## src/rtl/phys_reg_free_list_mw_if.sv

```systemverilog
// Rename/retire/checkpoint bus of the multi-way physical register free list.
// master = rename/retire/branch side, slave = free list.
interface phys_reg_free_list_mw_if #(
  parameter int unsigned NUM_PHYS_REGS   = 64,
  parameter int unsigned DEQ_WIDTH       = 2,
  parameter int unsigned ENQ_WIDTH       = 2,
  parameter int unsigned NUM_CHECKPOINTS = 4,
  parameter int unsigned ROB_IDX_W       = 5
);
  localparam int unsigned TAG_W = $clog2(NUM_PHYS_REGS);
  localparam int unsigned CP_W  = $clog2(NUM_CHECKPOINTS);

  logic [DEQ_WIDTH-1:0]              dequeue_tag_valid;
  logic [DEQ_WIDTH-1:0][TAG_W-1:0]   dequeue_tag;
  logic [DEQ_WIDTH-1:0]              dequeue_valid;
  logic [ENQ_WIDTH-1:0]              enqueue_valid;
  logic [ENQ_WIDTH-1:0][TAG_W-1:0]   enqueue_tag;
  logic                              save_checkpoint_valid;
  logic [ROB_IDX_W-1:0]              save_checkpoint_ROB_index;
  logic                              save_checkpoint_ready;
  logic [CP_W-1:0]                   save_checkpoint_column;
  logic                              restore_checkpoint_valid;
  logic                              restore_checkpoint_speculate_failed;
  logic [CP_W-1:0]                   restore_checkpoint_column;
  logic [ROB_IDX_W-1:0]              restore_checkpoint_ROB_index;
  logic                              restore_checkpoint_success;

  modport master (
    input  dequeue_tag_valid, dequeue_tag, save_checkpoint_ready,
           save_checkpoint_column, restore_checkpoint_success,
    output dequeue_valid, enqueue_valid, enqueue_tag,
           save_checkpoint_valid, save_checkpoint_ROB_index,
           restore_checkpoint_valid, restore_checkpoint_speculate_failed,
           restore_checkpoint_column, restore_checkpoint_ROB_index
  );

  modport slave (
    output dequeue_tag_valid, dequeue_tag, save_checkpoint_ready,
           save_checkpoint_column, restore_checkpoint_success,
    input  dequeue_valid, enqueue_valid, enqueue_tag,
           save_checkpoint_valid, save_checkpoint_ROB_index,
           restore_checkpoint_valid, restore_checkpoint_speculate_failed,
           restore_checkpoint_column, restore_checkpoint_ROB_index
  );
endinterface

```

## src/rtl/phys_reg_free_list_mw.sv

```systemverilog
// Multi-way physical register free list: circular tag array with wrap-bit pointers
// and a checkpoint ring of saved head pointers for single-cycle mispredict rollback.
module phys_reg_free_list_mw #(
  parameter int unsigned NUM_PHYS_REGS   = 64,
  parameter int unsigned NUM_ARCH_REGS   = 32,
  parameter int unsigned DEQ_WIDTH       = 2,
  parameter int unsigned ENQ_WIDTH       = 2,
  parameter int unsigned NUM_CHECKPOINTS = 4,
  parameter int unsigned ROB_IDX_W       = 5
) (
  input  logic                    CLK,
  input  logic                    nRST,
  phys_reg_free_list_mw_if.slave  bus
);
  localparam int unsigned TAG_W     = $clog2(NUM_PHYS_REGS);
  localparam int unsigned CP_W      = $clog2(NUM_CHECKPOINTS);
  localparam int unsigned PTR_W     = TAG_W + 1;
  localparam int unsigned CPP_W     = CP_W + 1;
  localparam int unsigned CNT_W     = PTR_W + 1;
  localparam int unsigned INIT_FREE = NUM_PHYS_REGS - NUM_ARCH_REGS;

  logic [TAG_W-1:0]     entry_q     [NUM_PHYS_REGS];
  logic [TAG_W-1:0]     entry_d     [NUM_PHYS_REGS];
  logic [PTR_W-1:0]     head_q, head_d, tail_q, tail_d;
  logic [CPP_W-1:0]     cp_head_q, cp_head_d, cp_tail_q, cp_tail_d;
  logic [NUM_CHECKPOINTS-1:0] cp_valid_q, cp_valid_d;
  logic [PTR_W-1:0]     cp_saved_q  [NUM_CHECKPOINTS];
  logic [PTR_W-1:0]     cp_saved_d  [NUM_CHECKPOINTS];
  logic [ROB_IDX_W-1:0] cp_rob_q    [NUM_CHECKPOINTS];
  logic [ROB_IDX_W-1:0] cp_rob_d    [NUM_CHECKPOINTS];

  logic [PTR_W-1:0]     free_count;
  logic [PTR_W-1:0]     deq_cnt;
  logic                 deq_run;
  logic [PTR_W-1:0]     enq_cnt;
  logic [DEQ_WIDTH-1:0] tag_valid_c;
  logic [DEQ_WIDTH-1:0][TAG_W-1:0] tag_c;
  logic                 cp_full;
  logic [CP_W-1:0]      rst_col;
  logic                 col_match;
  logic                 rollback_ok;
  logic                 release_ok;
  logic                 save_fire;
  logic [CP_W-1:0]      rb_off;
  logic [CPP_W-1:0]     rb_tail;
  logic [CPP_W-1:0]     inv_cnt;

  assign free_count = tail_q - head_q;

  // Dequeue lanes: only the leading run of requested, available lanes is consumed.
  always_comb begin
    deq_cnt     = '0;
    deq_run     = 1'b1;
    tag_valid_c = '0;
    tag_c       = '0;
    for (int i = 0; i < DEQ_WIDTH; i++) begin
      tag_valid_c[i] = free_count > PTR_W'(i);
      tag_c[i]       = entry_q[TAG_W'(head_q[TAG_W-1:0] + TAG_W'(i))];
      if (deq_run && bus.dequeue_valid[i] && tag_valid_c[i]) begin
        deq_cnt = deq_cnt + PTR_W'(1);
      end else begin
        deq_run = 1'b0;
      end
    end
  end

  // Checkpoint ring status and restore qualification.
  assign cp_full     = (cp_tail_q[CP_W] != cp_head_q[CP_W]) &&
                       (cp_tail_q[CP_W-1:0] == cp_head_q[CP_W-1:0]);
  assign rst_col     = bus.restore_checkpoint_column;
  assign col_match   = cp_valid_q[rst_col] &&
                       (cp_rob_q[rst_col] == bus.restore_checkpoint_ROB_index);
  assign rollback_ok = bus.restore_checkpoint_valid && bus.restore_checkpoint_speculate_failed &&
                       col_match;
  assign release_ok  = bus.restore_checkpoint_valid && !bus.restore_checkpoint_speculate_failed &&
                       col_match && (rst_col == cp_head_q[CP_W-1:0]);
  assign save_fire   = bus.save_checkpoint_valid && !cp_full && !rollback_ok;

  // Rollback truncates the ring back to the target column, keeping its wrap bit
  // consistent by measuring the target's distance from cp_head.
  assign rb_off  = CP_W'(rst_col - cp_head_q[CP_W-1:0]);
  assign rb_tail = cp_head_q + CPP_W'(rb_off);
  assign inv_cnt = cp_tail_q - rb_tail;

  always_comb begin
    entry_d    = entry_q;
    head_d     = head_q + deq_cnt;
    tail_d     = tail_q;
    cp_head_d  = cp_head_q;
    cp_tail_d  = cp_tail_q;
    cp_valid_d = cp_valid_q;
    cp_saved_d = cp_saved_q;
    cp_rob_d   = cp_rob_q;
    enq_cnt    = '0;

    for (int i = 0; i < ENQ_WIDTH; i++) begin
      if (bus.enqueue_valid[i]) begin
        entry_d[TAG_W'(tail_q[TAG_W-1:0] + enq_cnt[TAG_W-1:0])] = bus.enqueue_tag[i];
        enq_cnt = enq_cnt + PTR_W'(1);
      end
    end
    tail_d = tail_q + enq_cnt;

    if (save_fire) begin
      cp_valid_d[cp_tail_q[CP_W-1:0]] = 1'b1;
      cp_saved_d[cp_tail_q[CP_W-1:0]] = head_q + deq_cnt;
      cp_rob_d[cp_tail_q[CP_W-1:0]]   = bus.save_checkpoint_ROB_index;
      cp_tail_d                       = cp_tail_q + CPP_W'(1);
    end

    if (release_ok) begin
      cp_valid_d[rst_col] = 1'b0;
      cp_head_d           = cp_head_q + CPP_W'(1);
    end

    if (rollback_ok) begin
      head_d    = cp_saved_q[rst_col];
      cp_tail_d = rb_tail;
      for (int j = 0; j < NUM_CHECKPOINTS; j++) begin
        if (CPP_W'(CP_W'(CP_W'(j) - rst_col)) < inv_cnt) begin
          cp_valid_d[j] = 1'b0;
        end
      end
    end
  end

  always_ff @(posedge CLK or negedge nRST) begin
    if (!nRST) begin
      head_q     <= '0;
      tail_q     <= PTR_W'(INIT_FREE);
      cp_head_q  <= '0;
      cp_tail_q  <= '0;
      cp_valid_q <= '0;
      for (int i = 0; i < NUM_PHYS_REGS; i++) begin
        if (i < int'(INIT_FREE)) entry_q[i] <= TAG_W'(NUM_ARCH_REGS + i);
        else                     entry_q[i] <= '0;
      end
      for (int j = 0; j < NUM_CHECKPOINTS; j++) begin
        cp_saved_q[j] <= '0;
        cp_rob_q[j]   <= '0;
      end
    end else begin
      head_q     <= head_d;
      tail_q     <= tail_d;
      cp_head_q  <= cp_head_d;
      cp_tail_q  <= cp_tail_d;
      cp_valid_q <= cp_valid_d;
      entry_q    <= entry_d;
      cp_saved_q <= cp_saved_d;
      cp_rob_q   <= cp_rob_d;
    end
  end

  assign bus.dequeue_tag_valid          = tag_valid_c;
  assign bus.dequeue_tag                = tag_c;
  assign bus.save_checkpoint_ready      = !cp_full;
  assign bus.save_checkpoint_column     = cp_tail_q[CP_W-1:0];
  assign bus.restore_checkpoint_success = rollback_ok || release_ok;

  // Retire may never free more tags than the array can hold.
  a_no_overflow: assert property (@(posedge CLK) disable iff (!nRST)
    (CNT_W'(free_count) + CNT_W'(enq_cnt)) <= CNT_W'(NUM_PHYS_REGS));

endmodule

```

## src/flat_wrapper.sv

```systemverilog
// flat-port wrapper written by rule: the top's interface ports become plain ports
module phys_reg_free_list_mw_flat 
#(
  parameter int unsigned NUM_PHYS_REGS   = 64,
  parameter int unsigned NUM_ARCH_REGS   = 32,
  parameter int unsigned DEQ_WIDTH       = 2,
  parameter int unsigned ENQ_WIDTH       = 2,
  parameter int unsigned NUM_CHECKPOINTS = 4,
  parameter int unsigned ROB_IDX_W       = 5
)
  (CLK, nRST, bus_dequeue_tag_valid, bus_dequeue_tag, bus_save_checkpoint_ready, bus_save_checkpoint_column, bus_restore_checkpoint_success, bus_dequeue_valid, bus_enqueue_valid, bus_enqueue_tag, bus_save_checkpoint_valid, bus_save_checkpoint_ROB_index, bus_restore_checkpoint_valid, bus_restore_checkpoint_speculate_failed, bus_restore_checkpoint_column, bus_restore_checkpoint_ROB_index);
  phys_reg_free_list_mw_if #(.NUM_PHYS_REGS(NUM_PHYS_REGS), .DEQ_WIDTH(DEQ_WIDTH), .ENQ_WIDTH(ENQ_WIDTH), .NUM_CHECKPOINTS(NUM_CHECKPOINTS), .ROB_IDX_W(ROB_IDX_W)) bus_i ();
  input  logic CLK;
  input  logic nRST;
  output wire logic [$bits(bus_i.dequeue_tag_valid)-1:0] bus_dequeue_tag_valid;
  output wire logic [$bits(bus_i.dequeue_tag)-1:0] bus_dequeue_tag;
  output wire logic [$bits(bus_i.save_checkpoint_ready)-1:0] bus_save_checkpoint_ready;
  output wire logic [$bits(bus_i.save_checkpoint_column)-1:0] bus_save_checkpoint_column;
  output wire logic [$bits(bus_i.restore_checkpoint_success)-1:0] bus_restore_checkpoint_success;
  input wire logic [$bits(bus_i.dequeue_valid)-1:0] bus_dequeue_valid;
  input wire logic [$bits(bus_i.enqueue_valid)-1:0] bus_enqueue_valid;
  input wire logic [$bits(bus_i.enqueue_tag)-1:0] bus_enqueue_tag;
  input wire logic [$bits(bus_i.save_checkpoint_valid)-1:0] bus_save_checkpoint_valid;
  input wire logic [$bits(bus_i.save_checkpoint_ROB_index)-1:0] bus_save_checkpoint_ROB_index;
  input wire logic [$bits(bus_i.restore_checkpoint_valid)-1:0] bus_restore_checkpoint_valid;
  input wire logic [$bits(bus_i.restore_checkpoint_speculate_failed)-1:0] bus_restore_checkpoint_speculate_failed;
  input wire logic [$bits(bus_i.restore_checkpoint_column)-1:0] bus_restore_checkpoint_column;
  input wire logic [$bits(bus_i.restore_checkpoint_ROB_index)-1:0] bus_restore_checkpoint_ROB_index;
  assign bus_dequeue_tag_valid = bus_i.dequeue_tag_valid;
  assign bus_dequeue_tag = bus_i.dequeue_tag;
  assign bus_save_checkpoint_ready = bus_i.save_checkpoint_ready;
  assign bus_save_checkpoint_column = bus_i.save_checkpoint_column;
  assign bus_restore_checkpoint_success = bus_i.restore_checkpoint_success;
  assign bus_i.dequeue_valid = bus_dequeue_valid;
  assign bus_i.enqueue_valid = bus_enqueue_valid;
  assign bus_i.enqueue_tag = bus_enqueue_tag;
  assign bus_i.save_checkpoint_valid = bus_save_checkpoint_valid;
  assign bus_i.save_checkpoint_ROB_index = bus_save_checkpoint_ROB_index;
  assign bus_i.restore_checkpoint_valid = bus_restore_checkpoint_valid;
  assign bus_i.restore_checkpoint_speculate_failed = bus_restore_checkpoint_speculate_failed;
  assign bus_i.restore_checkpoint_column = bus_restore_checkpoint_column;
  assign bus_i.restore_checkpoint_ROB_index = bus_restore_checkpoint_ROB_index;
  phys_reg_free_list_mw #(.NUM_PHYS_REGS(NUM_PHYS_REGS), .NUM_ARCH_REGS(NUM_ARCH_REGS), .DEQ_WIDTH(DEQ_WIDTH), .ENQ_WIDTH(ENQ_WIDTH), .NUM_CHECKPOINTS(NUM_CHECKPOINTS), .ROB_IDX_W(ROB_IDX_W)) u_core (.CLK(CLK), .nRST(nRST), .bus(bus_i));
endmodule
```

## config.mk

```make
export PLATFORM = asap7
export DESIGN_NAME = phys_reg_free_list_mw_flat
export DESIGN_NICKNAME = d
export VERILOG_FILES = /design/src/rtl/phys_reg_free_list_mw_if.sv /design/src/rtl/phys_reg_free_list_mw.sv /design/src/flat_wrapper.sv
export SDC_FILE = /design/constraint.sdc
export NUM_CORES = 1
export LEC_CHECK = 0
export BUFFER_PORTS_ARGS = -buffer_cell BUFx2_ASAP7_75t_R
export CORE_MARGIN = 1.5
export CORE_UTILIZATION = 55
export CORNER = TC
export DETAILED_ROUTE_END_ITERATION = 6
export HOLD_SLACK_MARGIN = 2.0
export PLACE_DENSITY = 0.73
export SLEW_MARGIN = 20
export SYNTH_ARGS = -nofsm -noshare
export SYNTH_HDL_FRONTEND = slang
export SYNTH_SLANG_ARGS = --single-unit
```

## constraint.sdc

```tcl
# times in ps, capacitances in fF
create_clock -name CLK -period 540 [get_ports CLK]
set_clock_uncertainty 15 [all_clocks]
set_input_delay 108 -clock CLK [delete_from_list [all_inputs] [get_ports CLK]]
set_output_delay 108 -clock CLK [all_outputs]
set_load 0.5 [all_outputs]
```

## asap7_excerpts/config.mk

```make
# Excerpt of asap7/config.mk
# The design's config.mk overrides what is set with ?=.
export DONT_USE_CELLS          = *x1p*_ASAP7* *xp*_ASAP7*
export DONT_USE_CELLS          += SDF* ICG*
export MIN_ROUTING_LAYER       ?= M2
export MIN_CLK_ROUTING_LAYER   ?= M4
export MAX_ROUTING_LAYER       ?= M7
```

## asap7_excerpts/tech.lef

```lef
# Excerpt of asap7/lef/asap7_tech_1x_201209.lef
LAYER M1
  TYPE ROUTING ;
  DIRECTION VERTICAL ;
  PITCH 0.036 ;
  WIDTH 0.018 ;
END M1
LAYER M2
  TYPE ROUTING ;
  DIRECTION HORIZONTAL ;
  WIDTH 0.018 ;
  PITCH 0.045 0.036 ;
END M2
LAYER M3
  TYPE ROUTING ;
  DIRECTION VERTICAL ;
  PITCH 0.036 ;
  WIDTH 0.018 ;
END M3
LAYER M4
  TYPE ROUTING ;
  DIRECTION HORIZONTAL ;
  PITCH 0.048 ;
  WIDTH 0.024 ;
END M4
LAYER M5
  TYPE ROUTING ;
  DIRECTION VERTICAL ;
  PITCH 0.048 ;
  WIDTH 0.024 ;
END M5
LAYER M6
  TYPE ROUTING ;
  DIRECTION HORIZONTAL ;
  PITCH 0.064 ;
  WIDTH 0.032 ;
END M6
LAYER M7
  TYPE ROUTING ;
  DIRECTION VERTICAL ;
  PITCH 0.064 ;
  WIDTH 0.032 ;
  TYPE ROUTING ;
  DIRECTION VERTICAL ;
END M7
# Excerpt of asap7/lef/asap7sc7p5t_28_R_1x_220121a.lef
SITE asap7sc7p5t
  CLASS CORE ;
  SIZE 0.054 BY 0.270 ;
END asap7sc7p5t
```

## asap7_excerpts/setRC.tcl

```tcl
# Excerpt of asap7/setRC.tcl
# Resistance in kohm and capacitance in fF, per um of wire. Final timing uses extracted values instead.
set_layer_rc -layer M2 -resistance 4.62311E-02 -capacitance 1.84542E-01
set_layer_rc -layer M3 -resistance 3.63251E-02 -capacitance 1.53955E-01
set_layer_rc -layer M4 -resistance 2.03083E-02 -capacitance 1.89434E-01
set_layer_rc -layer M5 -resistance 1.93005E-02 -capacitance 1.71593E-01
set_layer_rc -layer M6 -resistance 1.18619E-02 -capacitance 1.76146E-01
set_layer_rc -layer M7 -resistance 1.25311E-02 -capacitance 1.47030E-01
set_wire_rc -signal -resistance 3.23151E-02 -capacitance 1.73323E-01
set_wire_rc -clock -resistance 5.13971E-02 -capacitance 1.44549E-01
```

## asap7_excerpts/cells.lib

```liberty
/* Excerpt of the cell library that the flow read, with its values unchanged. It holds, for a
   selection of cell families, the type with the most total area after synthesis of the first run.
   Some cells of the worst setup path after synthesis of the first run are included. Some of that
   path's arcs have their delay table, with only the index points near the path's slews and loads.
   Where several tables fit an arc's edges, the slowest sets its delay; tables that set no delay on
   this path are left out. Units and nominal conditions, the same in each file, are given once.
   Other cells, attributes and tables are omitted. */
/* asap7/lib/NLDM/asap7sc7p5t_AO_RVT_TT_nldm_211120.lib.gz */
library (asap7sc7p5t_AO_RVT_TT_nldm_211120) {
  delay_model : table_lookup;
  capacitive_load_unit (1,ff);
  leakage_power_unit : "1pW";
  time_unit : "1ps";
  voltage_unit : "1V";
  nom_temperature : 25;
  nom_voltage : 0.7;
  operating_conditions (PVT_0P7V_25C) {
    process : 1;
    temperature : 25;
    voltage : 0.7;
  }
  lu_table_template (delay_template_7x7_x1) {
    variable_1 : input_net_transition;
    variable_2 : total_output_net_capacitance;
  }
  cell (AO21x1_ASAP7_75t_R) {
    area : 0.08748;
    pin (Y) {
      direction : output;
      function : "(A1 * A2) + (B)";
      timing () {
        related_pin : "A1";
        timing_sense : positive_unate;
        timing_type : combinational;
        cell_fall (delay_template_7x7_x1) {
          index_1 ("5, 10, 20");
          index_2 ("0.72, 1.44");
          values ( \
            "19.7031, 22.7409", \
            "21.1685, 24.2102", \
            "24.4273, 27.4572" \
          );
        }
      }
    }
    pin (A1) {
      direction : input;
      capacitance : 0.556025;
    }
    pin (A2) {
      direction : input;
      capacitance : 0.57002;
    }
    pin (B) {
      direction : input;
      capacitance : 0.570737;
    }
  }
  cell (AO221x1_ASAP7_75t_R) {
    area : 0.1458;
    leakage_power () {
      value : 116.07;
    }
    pin (Y) {
      direction : output;
      function : "(A1 * A2) + (B1 * B2) + (C)";
    }
    pin (A1) {
      direction : input;
      capacitance : 0.47191;
    }
    pin (A2) {
      direction : input;
      capacitance : 0.437606;
    }
    pin (B1) {
      direction : input;
      capacitance : 0.517836;
    }
    pin (B2) {
      direction : input;
      capacitance : 0.484954;
    }
    pin (C) {
      direction : input;
      capacitance : 0.481658;
    }
  }
}
/* asap7/lib/NLDM/asap7sc7p5t_INVBUF_RVT_TT_nldm_220122.lib.gz */
library (asap7sc7p5t_INVBUF_RVT_TT_nldm_211120) {
  lu_table_template (delay_template_7x7_x1) {
    variable_1 : input_net_transition;
    variable_2 : total_output_net_capacitance;
  }
  cell (BUFx6f_ASAP7_75t_R) {
    area : 0.1458;
    pin (Y) {
      direction : output;
      function : "A";
      timing () {
        related_pin : "A";
        timing_sense : positive_unate;
        timing_type : combinational;
        cell_fall (delay_template_7x7_x1) {
          index_1 ("40, 80, 160");
          index_2 ("2.88, 5.76, 11.52, 23.04");
          values ( \
            "27.2737, 29.6023, 33.501, 40.2615", \
            "35.5785, 38.1133, 42.1747, 49.1103", \
            "46.8189, 49.6562, 54.0969, 61.3466" \
          );
        }
      }
    }
    pin (A) {
      direction : input;
      capacitance : 1.20287;
    }
  }
}
/* asap7/lib/NLDM/asap7sc7p5t_OA_RVT_TT_nldm_211120.lib.gz */
library (asap7sc7p5t_OA_RVT_TT_nldm_211120) {
  lu_table_template (delay_template_7x7_x1) {
    variable_1 : input_net_transition;
    variable_2 : total_output_net_capacitance;
  }
  cell (OA211x2_ASAP7_75t_R) {
    area : 0.11664;
    pin (Y) {
      direction : output;
      function : "(A1 * B * C) + (A2 * B * C)";
      timing () {
        related_pin : "B";
        timing_sense : positive_unate;
        timing_type : combinational;
        when : "(A1 * A2 * C)";
        cell_fall (delay_template_7x7_x1) {
          index_1 ("5, 10, 20");
          index_2 ("1.44, 2.88, 5.76");
          values ( \
            "35.09, 39.0991, 45.5272", \
            "36.8354, 40.8781, 47.2683", \
            "40.1358, 44.159, 50.5925" \
          );
        }
      }
    }
    pin (A1) {
      direction : input;
      capacitance : 0.488092;
    }
    pin (A2) {
      direction : input;
      capacitance : 0.516908;
    }
    pin (B) {
      direction : input;
      capacitance : 0.393812;
    }
    pin (C) {
      direction : input;
      capacitance : 0.404454;
    }
  }
  cell (OA33x2_ASAP7_75t_R) {
    area : 0.1458;
    pin (Y) {
      direction : output;
      function : "(A1 * B1) + (A1 * B2) + (A1 * B3) + (A2 * B1) + (A2 * B2) + (A2 * B3) + (A3 * B1) + (A3 * B2) + (A3 * B3)";
      timing () {
        related_pin : "A2";
        timing_sense : positive_unate;
        timing_type : combinational;
        when : "(!A1 * !A3 * B1 * B2 * B3)";
        cell_fall (delay_template_7x7_x1) {
          index_1 ("10, 20");
          index_2 ("1.44, 2.88");
          values ( \
            "41.4966, 45.7918", \
            "43.9203, 48.2131" \
          );
        }
      }
    }
    pin (A1) {
      direction : input;
      capacitance : 0.515753;
    }
    pin (A2) {
      direction : input;
      capacitance : 0.48583;
    }
    pin (A3) {
      direction : input;
      capacitance : 0.550441;
    }
    pin (B1) {
      direction : input;
      capacitance : 0.548862;
    }
    pin (B2) {
      direction : input;
      capacitance : 0.529477;
    }
    pin (B3) {
      direction : input;
      capacitance : 0.585068;
    }
  }
}
/* asap7/lib/NLDM/asap7sc7p5t_SEQ_RVT_TT_nldm_220123.lib */
library (asap7sc7p5t_SEQ_RVT_TT_nldm_220123) {
  lu_table_template (delay_template_7x7) {
    variable_1 : input_net_transition;
    variable_2 : total_output_net_capacitance;
  }
  cell (DFFASRHQNx1_ASAP7_75t_R) {
    area : 0.37908;
    leakage_power () {
      value : 288.555;
    }
    pin (QN) {
      direction : output;
      function : "IQN";
      timing () {
        related_pin : "CLK";
        timing_sense : non_unate;
        timing_type : rising_edge;
        cell_fall (delay_template_7x7) {
          index_1 ("5, 10");
          index_2 ("1.44, 2.88, 5.76");
          values ( \
            "58.133, 67.2161, 80.6453", \
            "59.8579, 68.9454, 82.3745" \
          );
        }
      }
    }
    pin (CLK) {
      direction : input;
      capacitance : 0.462899;
    }
    pin (D) {
      direction : input;
      capacitance : 0.561679;
    }
    pin (RESETN) {
      direction : input;
      capacitance : 0.73979;
    }
    pin (SETN) {
      direction : input;
      capacitance : 1.07945;
    }
    ff (IQN,IQNN) {
      clear : "!SETN";
      clocked_on : "CLK";
      next_state : "!D";
      preset : "!RESETN";
    }
  }
}
/* asap7/lib/NLDM/asap7sc7p5t_SIMPLE_RVT_TT_nldm_211120.lib.gz */
library (asap7sc7p5t_SIMPLE_RVT_TT_nldm_211120) {
  lu_table_template (delay_template_7x7_x1) {
    variable_1 : input_net_transition;
    variable_2 : total_output_net_capacitance;
  }
  cell (NOR2x1_ASAP7_75t_R) {
    area : 0.08748;
    leakage_power () {
      value : 82.0628;
    }
    pin (Y) {
      direction : output;
      function : "(!A * !B)";
    }
    pin (A) {
      direction : input;
      capacitance : 1.00136;
    }
    pin (B) {
      direction : input;
      capacitance : 1.01718;
    }
  }
  cell (OR3x1_ASAP7_75t_R) {
    area : 0.08748;
    pin (Y) {
      direction : output;
      function : "(A) + (B) + (C)";
      timing () {
        related_pin : "C";
        timing_sense : positive_unate;
        timing_type : combinational;
        cell_fall (delay_template_7x7_x1) {
          index_1 ("10, 20");
          index_2 ("0.72, 1.44");
          values ( \
            "29.074, 32.6708", \
            "31.1625, 34.7543" \
          );
        }
      }
    }
    pin (A) {
      direction : input;
      capacitance : 0.591509;
    }
    pin (B) {
      direction : input;
      capacitance : 0.553062;
    }
    pin (C) {
      direction : input;
      capacitance : 0.553348;
    }
  }
}
```

The excerpt's cells in the synthesized netlist of the first run
Instances and area: DFFASRHQNx1 (number 456, area 172.860 µm²); AO221x1 (number 361, area 52.634 µm²); NOR2x1 (number 376, area 32.892 µm²); OA211x2 (number 275, area 32.076 µm²); AO21x1 (number 280, area 24.494 µm²); OR3x1 (number 106, area 9.273 µm²); BUFx6f (number 11, area 1.604 µm²); OA33x2 (number 1, area 0.146 µm²); other types (42) (number 1501, area 137.416 µm²); total (number 3367, area 463.396 µm²).

Worst setup path after synthesis of the first run, arc by arc
No wires, ideal clock.

Path kind: register to output. Clock arrival at the launching flip-flop: 0.0 ps.

Arc by arc: DFFASRHQNx1 (pins CLK -> QN, edges rise -> fall, input transition 0.0 ps, fanout 2, load capacitance 3.20 fF, cell delay 67.0 ps, arrival at the output 67.0 ps); BUFx6f (pins A -> Y, edges fall -> fall, input transition 40.2 ps, fanout 9, load capacitance 7.48 fF, cell delay 30.8 ps, arrival at the output 97.8 ps); BUFx3 (pins A -> Y, edges fall -> fall, input transition 14.2 ps, fanout 10, load capacitance 6.26 fF, cell delay 26.4 ps, arrival at the output 124.2 ps); BUFx2 (pins A -> Y, edges fall -> fall, input transition 18.6 ps, fanout 10, load capacitance 7.69 fF, cell delay 34.8 ps, arrival at the output 159.0 ps); BUFx2 (pins A -> Y, edges fall -> fall, input transition 30.0 ps, fanout 10, load capacitance 6.59 fF, cell delay 36.8 ps, arrival at the output 195.8 ps); OA211x2 (pins A2 -> Y, edges fall -> fall, input transition 26.7 ps, fanout 1, load capacitance 0.55 fF, cell delay 35.6 ps, arrival at the output 231.4 ps); OR3x1 (pins C -> Y, edges fall -> fall, input transition 12.5 ps, fanout 1, load capacitance 0.39 fF, cell delay 27.9 ps, arrival at the output 259.3 ps); OA211x2 (pins B -> Y, edges fall -> fall, input transition 9.7 ps, fanout 1, load capacitance 0.49 fF, cell delay 34.1 ps, arrival at the output 293.4 ps); OA33x2 (pins A2 -> Y, edges fall -> fall, input transition 12.3 ps, fanout 1, load capacitance 0.55 fF, cell delay 39.4 ps, arrival at the output 332.8 ps); AO21x1 (pins A1 -> Y, edges fall -> fall, input transition 13.7 ps, fanout 1, load capacitance 0.50 fF, cell delay 21.4 ps, arrival at the output 354.2 ps).

Arrival: 354.2 ps. Data required time: 417.0 ps. Slack: 62.8 ps.

==> reports/metrics.yaml, run 1 <==
status:
  status: "complete, but fails checks"
  violations: "setup timing"
sta:
  worst_pin_slew_ps: 249
  finalWorstSetupSlack_ps: -83.5
  max_freq_ghz: 1.60
  period_minus_slack_ps: 624
  finalHoldViolCount: 0
  slew_violations: 0
  finalCritPeriodShare_pct: 115
  relSlewSlack_pct: 22.0
  rsz0062_at_grt: "yes"
  finalSetupViolCount: 14
clock_network:
  numClockSinks: 456
  clk_pin_slew_ps: 20
  cts_tree: "done"
  cts-root-buf: "BUFx8"
  numCtsBuffers: 27
  cts.path.max_buffers: 3
  htree_levels: 1
  clk_latency_ps: 105
place:
  dp_hpwl_um: 9710
  portBuffers: 50
  dpl_cell_area_um2: 485
  dp.cells: 3943
  gp_congestion: 0.660
  preCtsSetupSlack_ps: 22.8
flow_run:
  max_cap_violations: 0
yosys:
  ys_async_sr_fraction_pct: 100
  avgSynthCellArea_um2: 0.138
  synthTopCellsByArea: "DFFASRHQNx1 37%, AO221x1 11%, NOR2x1 7.1%, OA211x2 6.9%, AO21x1 5.3%"
  synth-compound-area-share_pct: 32.7
  syn_area_um2: 463
  synth_top_cell_by_area: "DFFASRHQNx1"
  synth_top_area_share_pct: 37.3
  yosys.area_share.simple_pct: 20.4
  ys.flop_type: "DFFASRHQNx1"
  yosysWarnings: 1
  synth_adder_area_share_pct: 0.258
  synth_seq_cells: 456
  synthXorXnorAreaFrac_pct: 1.11
  synth.distinct_cells: 50
  synth_cells: 3367
  synth_comb_area_leader: "compound AO/OA/AOI/OAI gates"
  synth_seq_area_share_pct: 37.3
global_route:
  overflow: 0
  grt_pass1_wl_um: 20800
  grt_max_degree: 98
  grt_pass1_vias: 31870
  grt_usage_pct: 16.5
cells_and_area:
  final_cells: 4051
  final_nets: 3800
  diodes: 0
  drive_above_1_share_pct: 27.4
  stdcell_area_um2: 508
  multi_input_area_um2: 254
  n_fill_cell: 4417
  fin_util_pct: 60.6
  regArea_um2: 173
  area_growth_pct: 9.56
min_path:
  min_path_type: "input pin to asynchronous set/reset pin"
detailed_routing:
  wl_per_cell_um: 3.67
  m4_length_um: 2920
  routed-wl-m3_um: 6940
  dr.pass1.iters: 7
  via_per_inst: 9.64
  m2Wirelength_um: 4300
  via_count: 39063
  antenna_left: 0
  route.detailed.drc: 0
  drt-total-wl_um: 14900
  drt_iter0_drc: 1933
floorplan:
  initial_core_util_pct: 55.3
  chipWidth_um: 32.0
  pin_count: 51
  die_y_um: 32.0
  core_area_um2: 838
  rows: 107
  die_area_um2: 1030
pwr:
  ir_drop_mv: 6.21
  p_leak_uw: 0.340
  cellPowerDensity_nw_per_um2: 15400
critical_path:
  cp_max_fo: 7
  crit_type: "flop to primary output"
  cp.required_ps: 417
  setup.worst_path.end_class: "primary output"
  cp-start-kind: "flop"
  arrival_ps: 501
[per-stage QoR]
step	TNS (ps)	total power, µW	hold slack, ps
after floorplan	0	5820	48.3
after global placement	0	6630	50.8
after detailed placement	0	6650	51.5
after CTS	-940	7650	8.27
after global routing	-1111	7970	7.61
final	-985	7830	11.4
[area by class of cell]
class | instances | area share [%]
Multi-Input combinational cell | 2327 | 49.9
Sequential cell | 456 | 34.0
Timing Repair Buffer | 273 | 6.40
Tie cell | 456 | 3.93
Inverter | 223 | 1.98
Clock buffer | 36 | 1.86
Tap cell | 268 | 1.54
Clock inverter | 11 | 0.296
Timing Repair inverter | 1 | 0.0172
[state kept, by name, indices dropped and copies added, names as in the netlist]
register and count:
u_core.cp_valid_q 4, u_core.cp_head_q 3, u_core.head_q 7, u_core.tail_q 7, u_core.cp_tail_q 3, u_core.entry_q 384, u_core.cp_saved_q 28, u_core.cp_rob_q 20
[worst max-delay path: stages (launching register included)]
cell and delay [ps]:
DFFASRHQNx1 64, BUFx3 29, BUFx12f 21, BUFx12f 20
AND2x4 23, AOI21x1 12, AO221x1 33, OA211x2 36
OA21x2 24, OR4x1 38, OA211x2 37, AO21x1 29
BUFx3 22
[logic make-up after synthesis]
kind of cell	count (synthesis)
flops	456
fa+ha+maj	8
simple gates	1062
buf+inv	583
other cells	1
compound gates	1225
xor+xnor	32
[timing repair]
action	in CTS	in global routing
cloned	14	2
pin swaps	15	6
resized for setup	88	19
setup endpoints to repair	14	14
hold endpoints to repair	17	0
setup buffers	33	10
hold buffers	1	0
[cell usage in the layout (no fill, tap or decap), drive strengths merged, types with 43 or more instances in the layout]
cell       instances
OA211            275
AO21             280
AND2             197
OA21              63
TIEHI            456
NAND2            224
NOR2             380
AOI21             58
DFFASRHQN        456
INV              233
OR3              108
AO32              61
BUF              309
OR2               43
AO221            361
AND3              68
[routing by layer]
metal	vias to the layer above	GRT usage, %	share of wire [%]
M4	538	6.24	20
M3	4899	32.5	47
M7	-	0.0324	0.020
M1	12610	-	-
M6	3	0.0719	0.17
M2	20984	38.0	29
M5	29	3.90	4.5
[synth_stat cells, types with 6 or more instances]
library cell  number
AO21x1           280
BUFx6f            11
OA222x2           14
DFFASRHQNx1      456
AND2x2           194
AOI22x1           10
MAJx2              6
OAI21x1           29
AOI21x1           58
OR4x1             16
AO221x1          361
NOR2x1           376
INVx1            218
OA211x2          275
OA22x2             8
OA21x2            63
AO32x1            61
AND4x1            14
BUFx3             38
OAI22x1            8
AND3x1            66
AO31x2            41
AO22x1             6
XOR2x2            10
NAND2x1          224
XNOR2x2           22
OR3x1            106
OR2x2             42
BUFx2            305
[path summary, 6_finish.rpt]
| check | slack, ps | cells after the start | start | end |
|---|---|---|---|---|
| hold / removal | 11 | 2 | nRST | u_core.cp_rob_q[8] |
| setup / recovery | -84 | 12 | u_core.head_q[1] | bus_dequeue_tag[10] |
| setup reg to reg | 34 | 14 | u_core.head_q[1] | u_core.cp_saved_q[5] |
| max in group asynchronous | 291 | 4 | nRST | u_core.entry_q[64] |
| min in group CLK | 14 | 2 | bus_save_checkpoint_ROB_index[0] | u_core.cp_rob_q[5] |
| hold reg to reg | 51 | 1 | u_core.cp_valid_q[3] | u_core.cp_valid_q[3] |
[where the power goes]
part           switching (µW)  total [µW]  internal, µW  leakage (µW)
Sequential                524        2260          1740        0.0829
Combinational            2370        4820          2440         0.241
Clock                     379         755           376        0.0159
Total                    3280        7830          4560         0.340
Note: power is estimated with default switching activity, not from simulation.
==> run 2, diff against run 1 <==
clock period = 670 ps   (was 540 ps; I/O delays follow)
==> run 2 against run 1 <==
The flow still finishes with violations (setup timing). Largest cell class unchanged. Setup slack improved by 74 ps. Core utilization decreased by 1.6 points. First-iteration DRC count increased by 1.0%. Final area decreased by 2.6%. Worst hold slack improved by 8.5 ps. Final cell count decreased by 2.7%. Highest routed layer unchanged. Wire length decreased by 1.9%. Sequential share of layout area increased by 0.93 points. Global-route usage decreased by 0.58 points. Sequential cell count unchanged. Critical path depth decreased by 4.
==> reports/metrics.yaml, run 2 (same netlist as run 1, synthesis figures left out) <==
place:
  preCtsSetupSlack_ps: 77.8  # +54.9 ps
  dp.cells: 3853  # -2.3%
  portBuffers: 50  # unchanged
  dp_hpwl_um: 9190  # -5.4%
  gp_congestion: 0.657  # -0.50%
  dpl_cell_area_um2: 475  # -2.1%
global_route:
  grt_pass1_wl_um: 20100  # -3.1%
  grt_pass1_vias: 30677  # -3.7%
  overflow: 0  # unchanged
  grt_max_degree: 107  # +9.2%
  grt_usage_pct: 15.9  # -0.58 points
status:
  violations: "setup timing"
  status: "complete, but fails checks"
critical_path:
  crit_chain: "BUFx10 -> OA211x2 -> OR3x1 -> OA211x2 -> OR3x1 -> OA211x2 -> AO21x1 -> BUFx2"
  cp.required_ps: 521  # +104 ps
  path_common_cell: "OA211x2"
  crit_family: "compound AO/OA/AOI/OAI gates"
  rr_worst_depth: 8  # -6
  cp-start-kind: "flop"
  r2r-start: "u_core.tail_q[0]"
  reg2reg_to: "u_core.entry_q[309]"
  setup.worst_path.end_class: "primary output"
  cp_max_fo: 84  # +77
  crit_buf_inv: 2  # -2
  critPathSlowestCell: "OA211x2"
  crit_path_max_incr_delay_ps: 78  # +13 ps
  r2r_slack_ps: 137  # +103 ps
  arrival_ps: 530  # +30 ps
  crit_type: "flop to primary output"
sta:
  totalNegativeSetupSlack_ps: -33.2  # +952 ps
  finalWorstSetupSlack_ps: -9.22  # +74.3 ps
  worst_pin_slew_ps: 289  # +39.8 ps
  finalHoldViolCount: 0  # unchanged
  relSlewSlack_pct: 9.60  # -12 points
  finalSetupViolCount: 7  # -7
  max_freq_ghz: 1.47
  finalCritPeriodShare_pct: 101
  period_minus_slack_ps: 679
  slew_violations: 0  # unchanged
cells_and_area:
  area_growth_pct: 6.66
  fin_util_pct: 59.0  # -1.6 points
  final_cell_mix: "456 x DFFASRHQNx1, 456 x TIEHIx1, 375 x NOR2x1"
  final_nets: 3691  # -2.9%
  n_fill_cell: 4456  # +0.88%
  top_register: "u_core.entry_q"
  largestRegisters: "u_core.entry_q: 384 flops, u_core.cp_saved_q: 28 flops, u_core.cp_rob_q: 20 flops"
  drive_above_1_share_pct: 25.1  # -2.2 points
  stdcell_area_um2: 494  # -2.6%
  diodes: 0  # unchanged
  largest_register_ffs: 384  # unchanged
  final_cells: 3943  # -2.7%
clock_network:
  post_cts_hold_buffer_count: 0  # -1
  clk_latency_ps: 103  # -2 ps
  numCtsBuffers: 27  # unchanged
  cts-root-buf: "BUFx8"
  numClockSinks: 456  # unchanged
  cts_tree: "done"
  htree_levels: 1  # unchanged
  clk_pin_slew_ps: 17  # -4 ps
  cts.path.max_buffers: 3  # unchanged
detailed_routing:
  m2Wirelength_um: 4310  # +0.12%
  wl_per_cell_um: 3.70  # +0.74%
  drt_iter0_drc: 1953  # +1.0%
  route.detailed.drc: 0  # unchanged
  routed-wl-m3_um: 6870  # -1.0%
  via_per_inst: 9.79  # +1.5%
  via_count: 38594  # -1.2%
  drt-total-wl_um: 14600  # -1.9%
  antenna_left: 0  # unchanged
  dr.pass1.iters: 5  # -2
  m4_length_um: 2860  # -2.1%
floorplan:
  die_y_um: 32.0  # unchanged
  chipWidth_um: 32.0  # unchanged
  core_area_um2: 838  # unchanged
  initial_core_util_pct: 55.3  # unchanged
  rows: 107  # unchanged
  die_area_um2: 1030  # unchanged
  pin_count: 51  # unchanged
pwr:
  cellPowerDensity_nw_per_um2: 12400  # -20%
  p_leak_uw: 0.318  # -6.3%
  ir_drop_mv: 4.81  # -23%
flow_run:
  max_cap_violations: 0  # unchanged
min_path:
  min_path_type: "input pin to asynchronous set/reset pin"
run 2: power by group:
| part | internal, µW | switching (µW) | total, µW |
|---|---|---|---|
| Sequential | 1400 | 416 | 1820 |
| Combinational | 1810 | 1880 | 3680 |
| Clock | 305 | 307 | 612 |
| Total | 3510 | 2600 | 6110 |
run 2: final cells by class:
type	count	area, µm²	area share [%]
Tap cell	268	7.81	1.58
Multi-Input combinational cell	2327	253	51.3
Timing Repair inverter	1	0.0875	0.0177
Timing Repair Buffer	164	18.8	3.81
Clock buffer	34	9.36	1.89
Clock inverter	14	1.95	0.395
Inverter	223	9.97	2.02
Tie cell	456	19.9	4.04
Sequential cell	456	173	35.0
run 2: what timing repair did:
item | in CTS | in global routing
pin swaps | 0 | 15
gates cloned | 0 | 9
setup buffers | 4 | 24
gates resized for setup | 10 | 57
setup endpoints to repair | 14 | 13
run 2: how the worst max path moves through the flow:
stage | cells past startpoint | slack [ps] | start | endpoint
floorplan | 10 | 163 | bus_restore_checkpoint_column[1] | bus_restore_checkpoint_success
global placement | 11 | 65 | u_core.head_q[1] | bus_dequeue_tag[10]
detailed placement | 9 | 78 | bus_restore_checkpoint_column[1] | bus_restore_checkpoint_success
CTS | 10 | -3 | u_core.head_q[1] | bus_dequeue_tag[8]
global route | 12 | -0.4 | u_core.head_q[1] | bus_dequeue_tag[0]
finish | 8 | -9 | u_core.head_q[2] | bus_dequeue_tag[1]
run 2: metrics by stage:
step,hold WS (ps),power [µW]
floorplan,48.3,4690
global placement,52.4,5230
detailed placement,52.1,5240
CTS,21.0,5860
global route,15.3,6210
finish,20.0,6110
run 2: routing by layer:
metal  global-route usage, %  part of all wire [%]  vias up
M1                         -                     -    12393
M2                      37.5                    30    20856
M3                      31.4                    47     4859
M4                      5.58                    20      470
M5                      3.18                   3.5       14
M6                    0.0778                 0.089        2
M7                    0.0863                 0.055        -
==> run 3, diff against run 2 <==
BUFFER_PORTS_ARGS = -buffer_cell BUFx4_ASAP7_75t_R   (was -buffer_cell BUFx2_ASAP7_75t_R)
==> run 3 against run 2 <==
Worst hold slack worse by 6.3 ps. Sequential cell count unchanged. Critical endpoint is now bus_dequeue_tag[2]. First-iteration DRC count up 1.2%. Critical path type unchanged. Final area about the same. Sequential share of layout area about the same. Non-clock buffer count down 22. Largest power group unchanged. The run still ends with setup timing unresolved.
==> reports/metrics.yaml, run 3 (same netlist as run 1, synthesis figures left out) <==
clock_network:
  cts_tree: "done"
  cts.path.max_buffers: 3  # unchanged
  numCtsBuffers: 27  # unchanged
  cts-root-buf: "BUFx8"
  clk_pin_slew_ps: 18  # +2 ps
  htree_levels: 1  # unchanged
  clk_latency_ps: 105  # +2 ps
  post_cts_hold_buffer_count: 0  # unchanged
  numClockSinks: 456  # unchanged
detailed_routing:
  drt-total-wl_um: 14500  # -0.36%
  via_per_inst: 9.77  # -0.16%
  routed-wl-m3_um: 6810  # -0.83%
  route.detailed.drc: 0  # unchanged
  dr.pass1.iters: 5  # unchanged
  antenna_left: 0  # unchanged
  m2Wirelength_um: 4300  # -0.12%
  wl_per_cell_um: 3.70  # +0.17%
  via_count: 38328  # -0.69%
  m4_length_um: 2920  # +2.0%
  drt_iter0_drc: 1976  # +1.2%
critical_path:
  crit_path_max_incr_delay_ps: 68  # -10 ps
  r2r_slack_ps: 134  # -3 ps
  crit_type: "flop to primary output"
  path_common_cell: "OA211x2"
  cp-start-kind: "flop"
  r2r-start: "u_core.tail_q[2]"
  reg2reg_to: "u_core.entry_q[21]"
  setup.worst_path.end_class: "primary output"
  crit_chain: "BUFx6f -> INVx3 -> BUFx16f -> OA211x2 -> OR3x1 -> OA211x2 -> OR3x1 -> OA211x2 -> AO21x1 -> BUFx4"
  cp.required_ps: 521  # about the same
  arrival_ps: 526  # -4 ps
  rr_worst_depth: 7  # -1
  cp_max_fo: 106  # +26%
  critPathSlowestCell: "OA211x2"
floorplan:
  die_area_um2: 1030  # unchanged
  core_area_um2: 838  # unchanged
  initial_core_util_pct: 55.3  # unchanged
  die_y_um: 32.0  # unchanged
  pin_count: 51  # unchanged
  chipWidth_um: 32.0  # unchanged
  rows: 107  # unchanged
cells_and_area:
  largestRegisters: "u_core.entry_q: 384 flops, u_core.cp_saved_q: 28 flops, u_core.cp_rob_q: 20 flops"
  final_nets: 3669  # -0.60%
  diodes: 0  # unchanged
  final_cell_mix: "456 x DFFASRHQNx1, 456 x TIEHIx1, 375 x NOR2x1"
  drive_above_1_share_pct: 24.7  # -0.46 points
  stdcell_area_um2: 494  # about the same
  largest_register_ffs: 384  # unchanged
  top_register: "u_core.entry_q"
  area_growth_pct: 6.55  # about the same
pwr:
  cellPowerDensity_nw_per_um2: 12400  # +0.22%
  ir_drop_mv: 5.08  # +5.6%
  p_leak_uw: 0.318  # about the same
place:
  dpl_cell_area_um2: 476  # +0.31%
  portBuffers: 50  # unchanged
  gp_congestion: 0.646  # -1.6%
  dp_hpwl_um: 8930  # -2.9%
sta:
  worst_pin_slew_ps: 269  # -20.4 ps
  period_minus_slack_ps: 675  # -4.40 ps
  slew_violations: 0  # unchanged
  finalHoldViolCount: 0  # unchanged
  totalNegativeSetupSlack_ps: -7.69  # +25.5 ps
  rsz0062_at_grt: "yes"
  relSlewSlack_pct: 16.0  # +6.4 points
  finalWorstSetupSlack_ps: -4.82  # +4.40 ps
  finalCritPeriodShare_pct: 101  # -0.66 points
  max_freq_ghz: 1.48  # +0.65%
  finalSetupViolCount: 2  # -5
global_route:
  overflow: 0  # unchanged
  grt_usage_pct: 16.0  # +0.13 points
  grt_pass1_vias: 31013  # +1.1%
  grt_pass1_wl_um: 20300  # +0.69%
  grt_max_degree: 107  # unchanged
status:
  violations: "setup timing"
  status: "complete, but fails checks"
flow_run:
  max_cap_violations: 0  # unchanged
min_path:
  min_path_type: "input pin to asynchronous set/reset pin"
[run 3: cell types whose count changed in the layout (fill, tap and decap cells not counted), moves of 2 or more]
| cell | change |
|---|---|
| BUFx3 | -23 |
| BUFx4 | +47 |
| BUFx10 | -2 |
| BUFx6f | +3 |
| INVx3 | +2 |
| AND2x4 | -2 |
| AND2x2 | +2 |
| INVx4 | -2 |
| BUFx2 | -47 |
| AO21x2 | -2 |
| BUFx8 | -3 |
| BUFx4f | +2 |
| AO21x1 | +2 |
[run 3: where the power goes]
group | switching (µW) | internal, µW | leakage (µW)
registers | 415 | 1400 | 0.0829
logic | 1870 | 1810 | 0.219
clock network | 310 | 309 | 0.0165
total | 2590 | 3530 | 0.318
[run 3: critical path: cells and delay by family, from the launching register on]
| family | cells | cell delay, ps |
|---|---|---|
| compound gates | 4 | 175 |
| buf+inv | 4 | 96 |
| simple gates | 2 | 60 |
| flops | 1 | 59 |
[run 3: how the worst max path moves through the flow]
stage               slack [ps]  cells past startpoint                             start                              to
detailed placement          61                     11                  u_core.head_q[1]             bus_dequeue_tag[10]
global route                -8                     10                  u_core.head_q[2]              bus_dequeue_tag[2]
CTS                        0.3                     12                  u_core.head_q[1]             bus_dequeue_tag[10]
floorplan                  163                     10  bus_restore_checkpoint_column[1]  bus_restore_checkpoint_success
finish                      -5                     10                  u_core.head_q[2]              bus_dequeue_tag[2]
global placement            65                     11                  u_core.head_q[1]             bus_dequeue_tag[10]
[run 3: timing repair]
item / in CTS / in global routing
resized for setup: 24 / 33
pin swaps: 2 / 14
gates cloned: 2 / 5
setup buffers: 8 / 9
endpoints found under the setup margin: 14 / 14
[run 3: final cells by class]
cell class	instances	area (µm²)
tie	456	19.9
clock inverter	16	2.36
timing repair buffer	142	18.0
tap	268	7.81
timing repair inverter	1	0.0875
multi-input combinational	2327	253
fill	4499	344
sequential	456	173
clock buffer	33	9.39
inverter	223	9.99
[run 3: layer usage]
metal / track usage, % / vias to the layer above / part of all wire, %
M2: 37.8 / 20718 / 30
M3: 31.2 / 4832 / 47
M5: 3.15 / 22 / 3.3
M4: 6.44 / 407 / 20
M6: 0 / 0 / 0.096
M1: - / 12349 / -
M7: 0 / - / 0
[run 3: metrics by stage]
stage / util, % / power (µW) / setup slack, ps / cells / hold slack [ps]
after floorplan: - / 4690 / 163 / 3822 / 48.3
after global placement: 56.8 / 5270 / 64.9 / 3848 / 51.8
after detailed placement: 56.8 / 5290 / 60.8 / 3848 / 51.8
after CTS: 58.5 / 5950 / 0.337 / 3907 / 31.3
after global routing: 58.9 / 6230 / -8.47 / 3922 / 8.43
final: 58.9 / 6120 / -4.82 / 3922 / 13.7
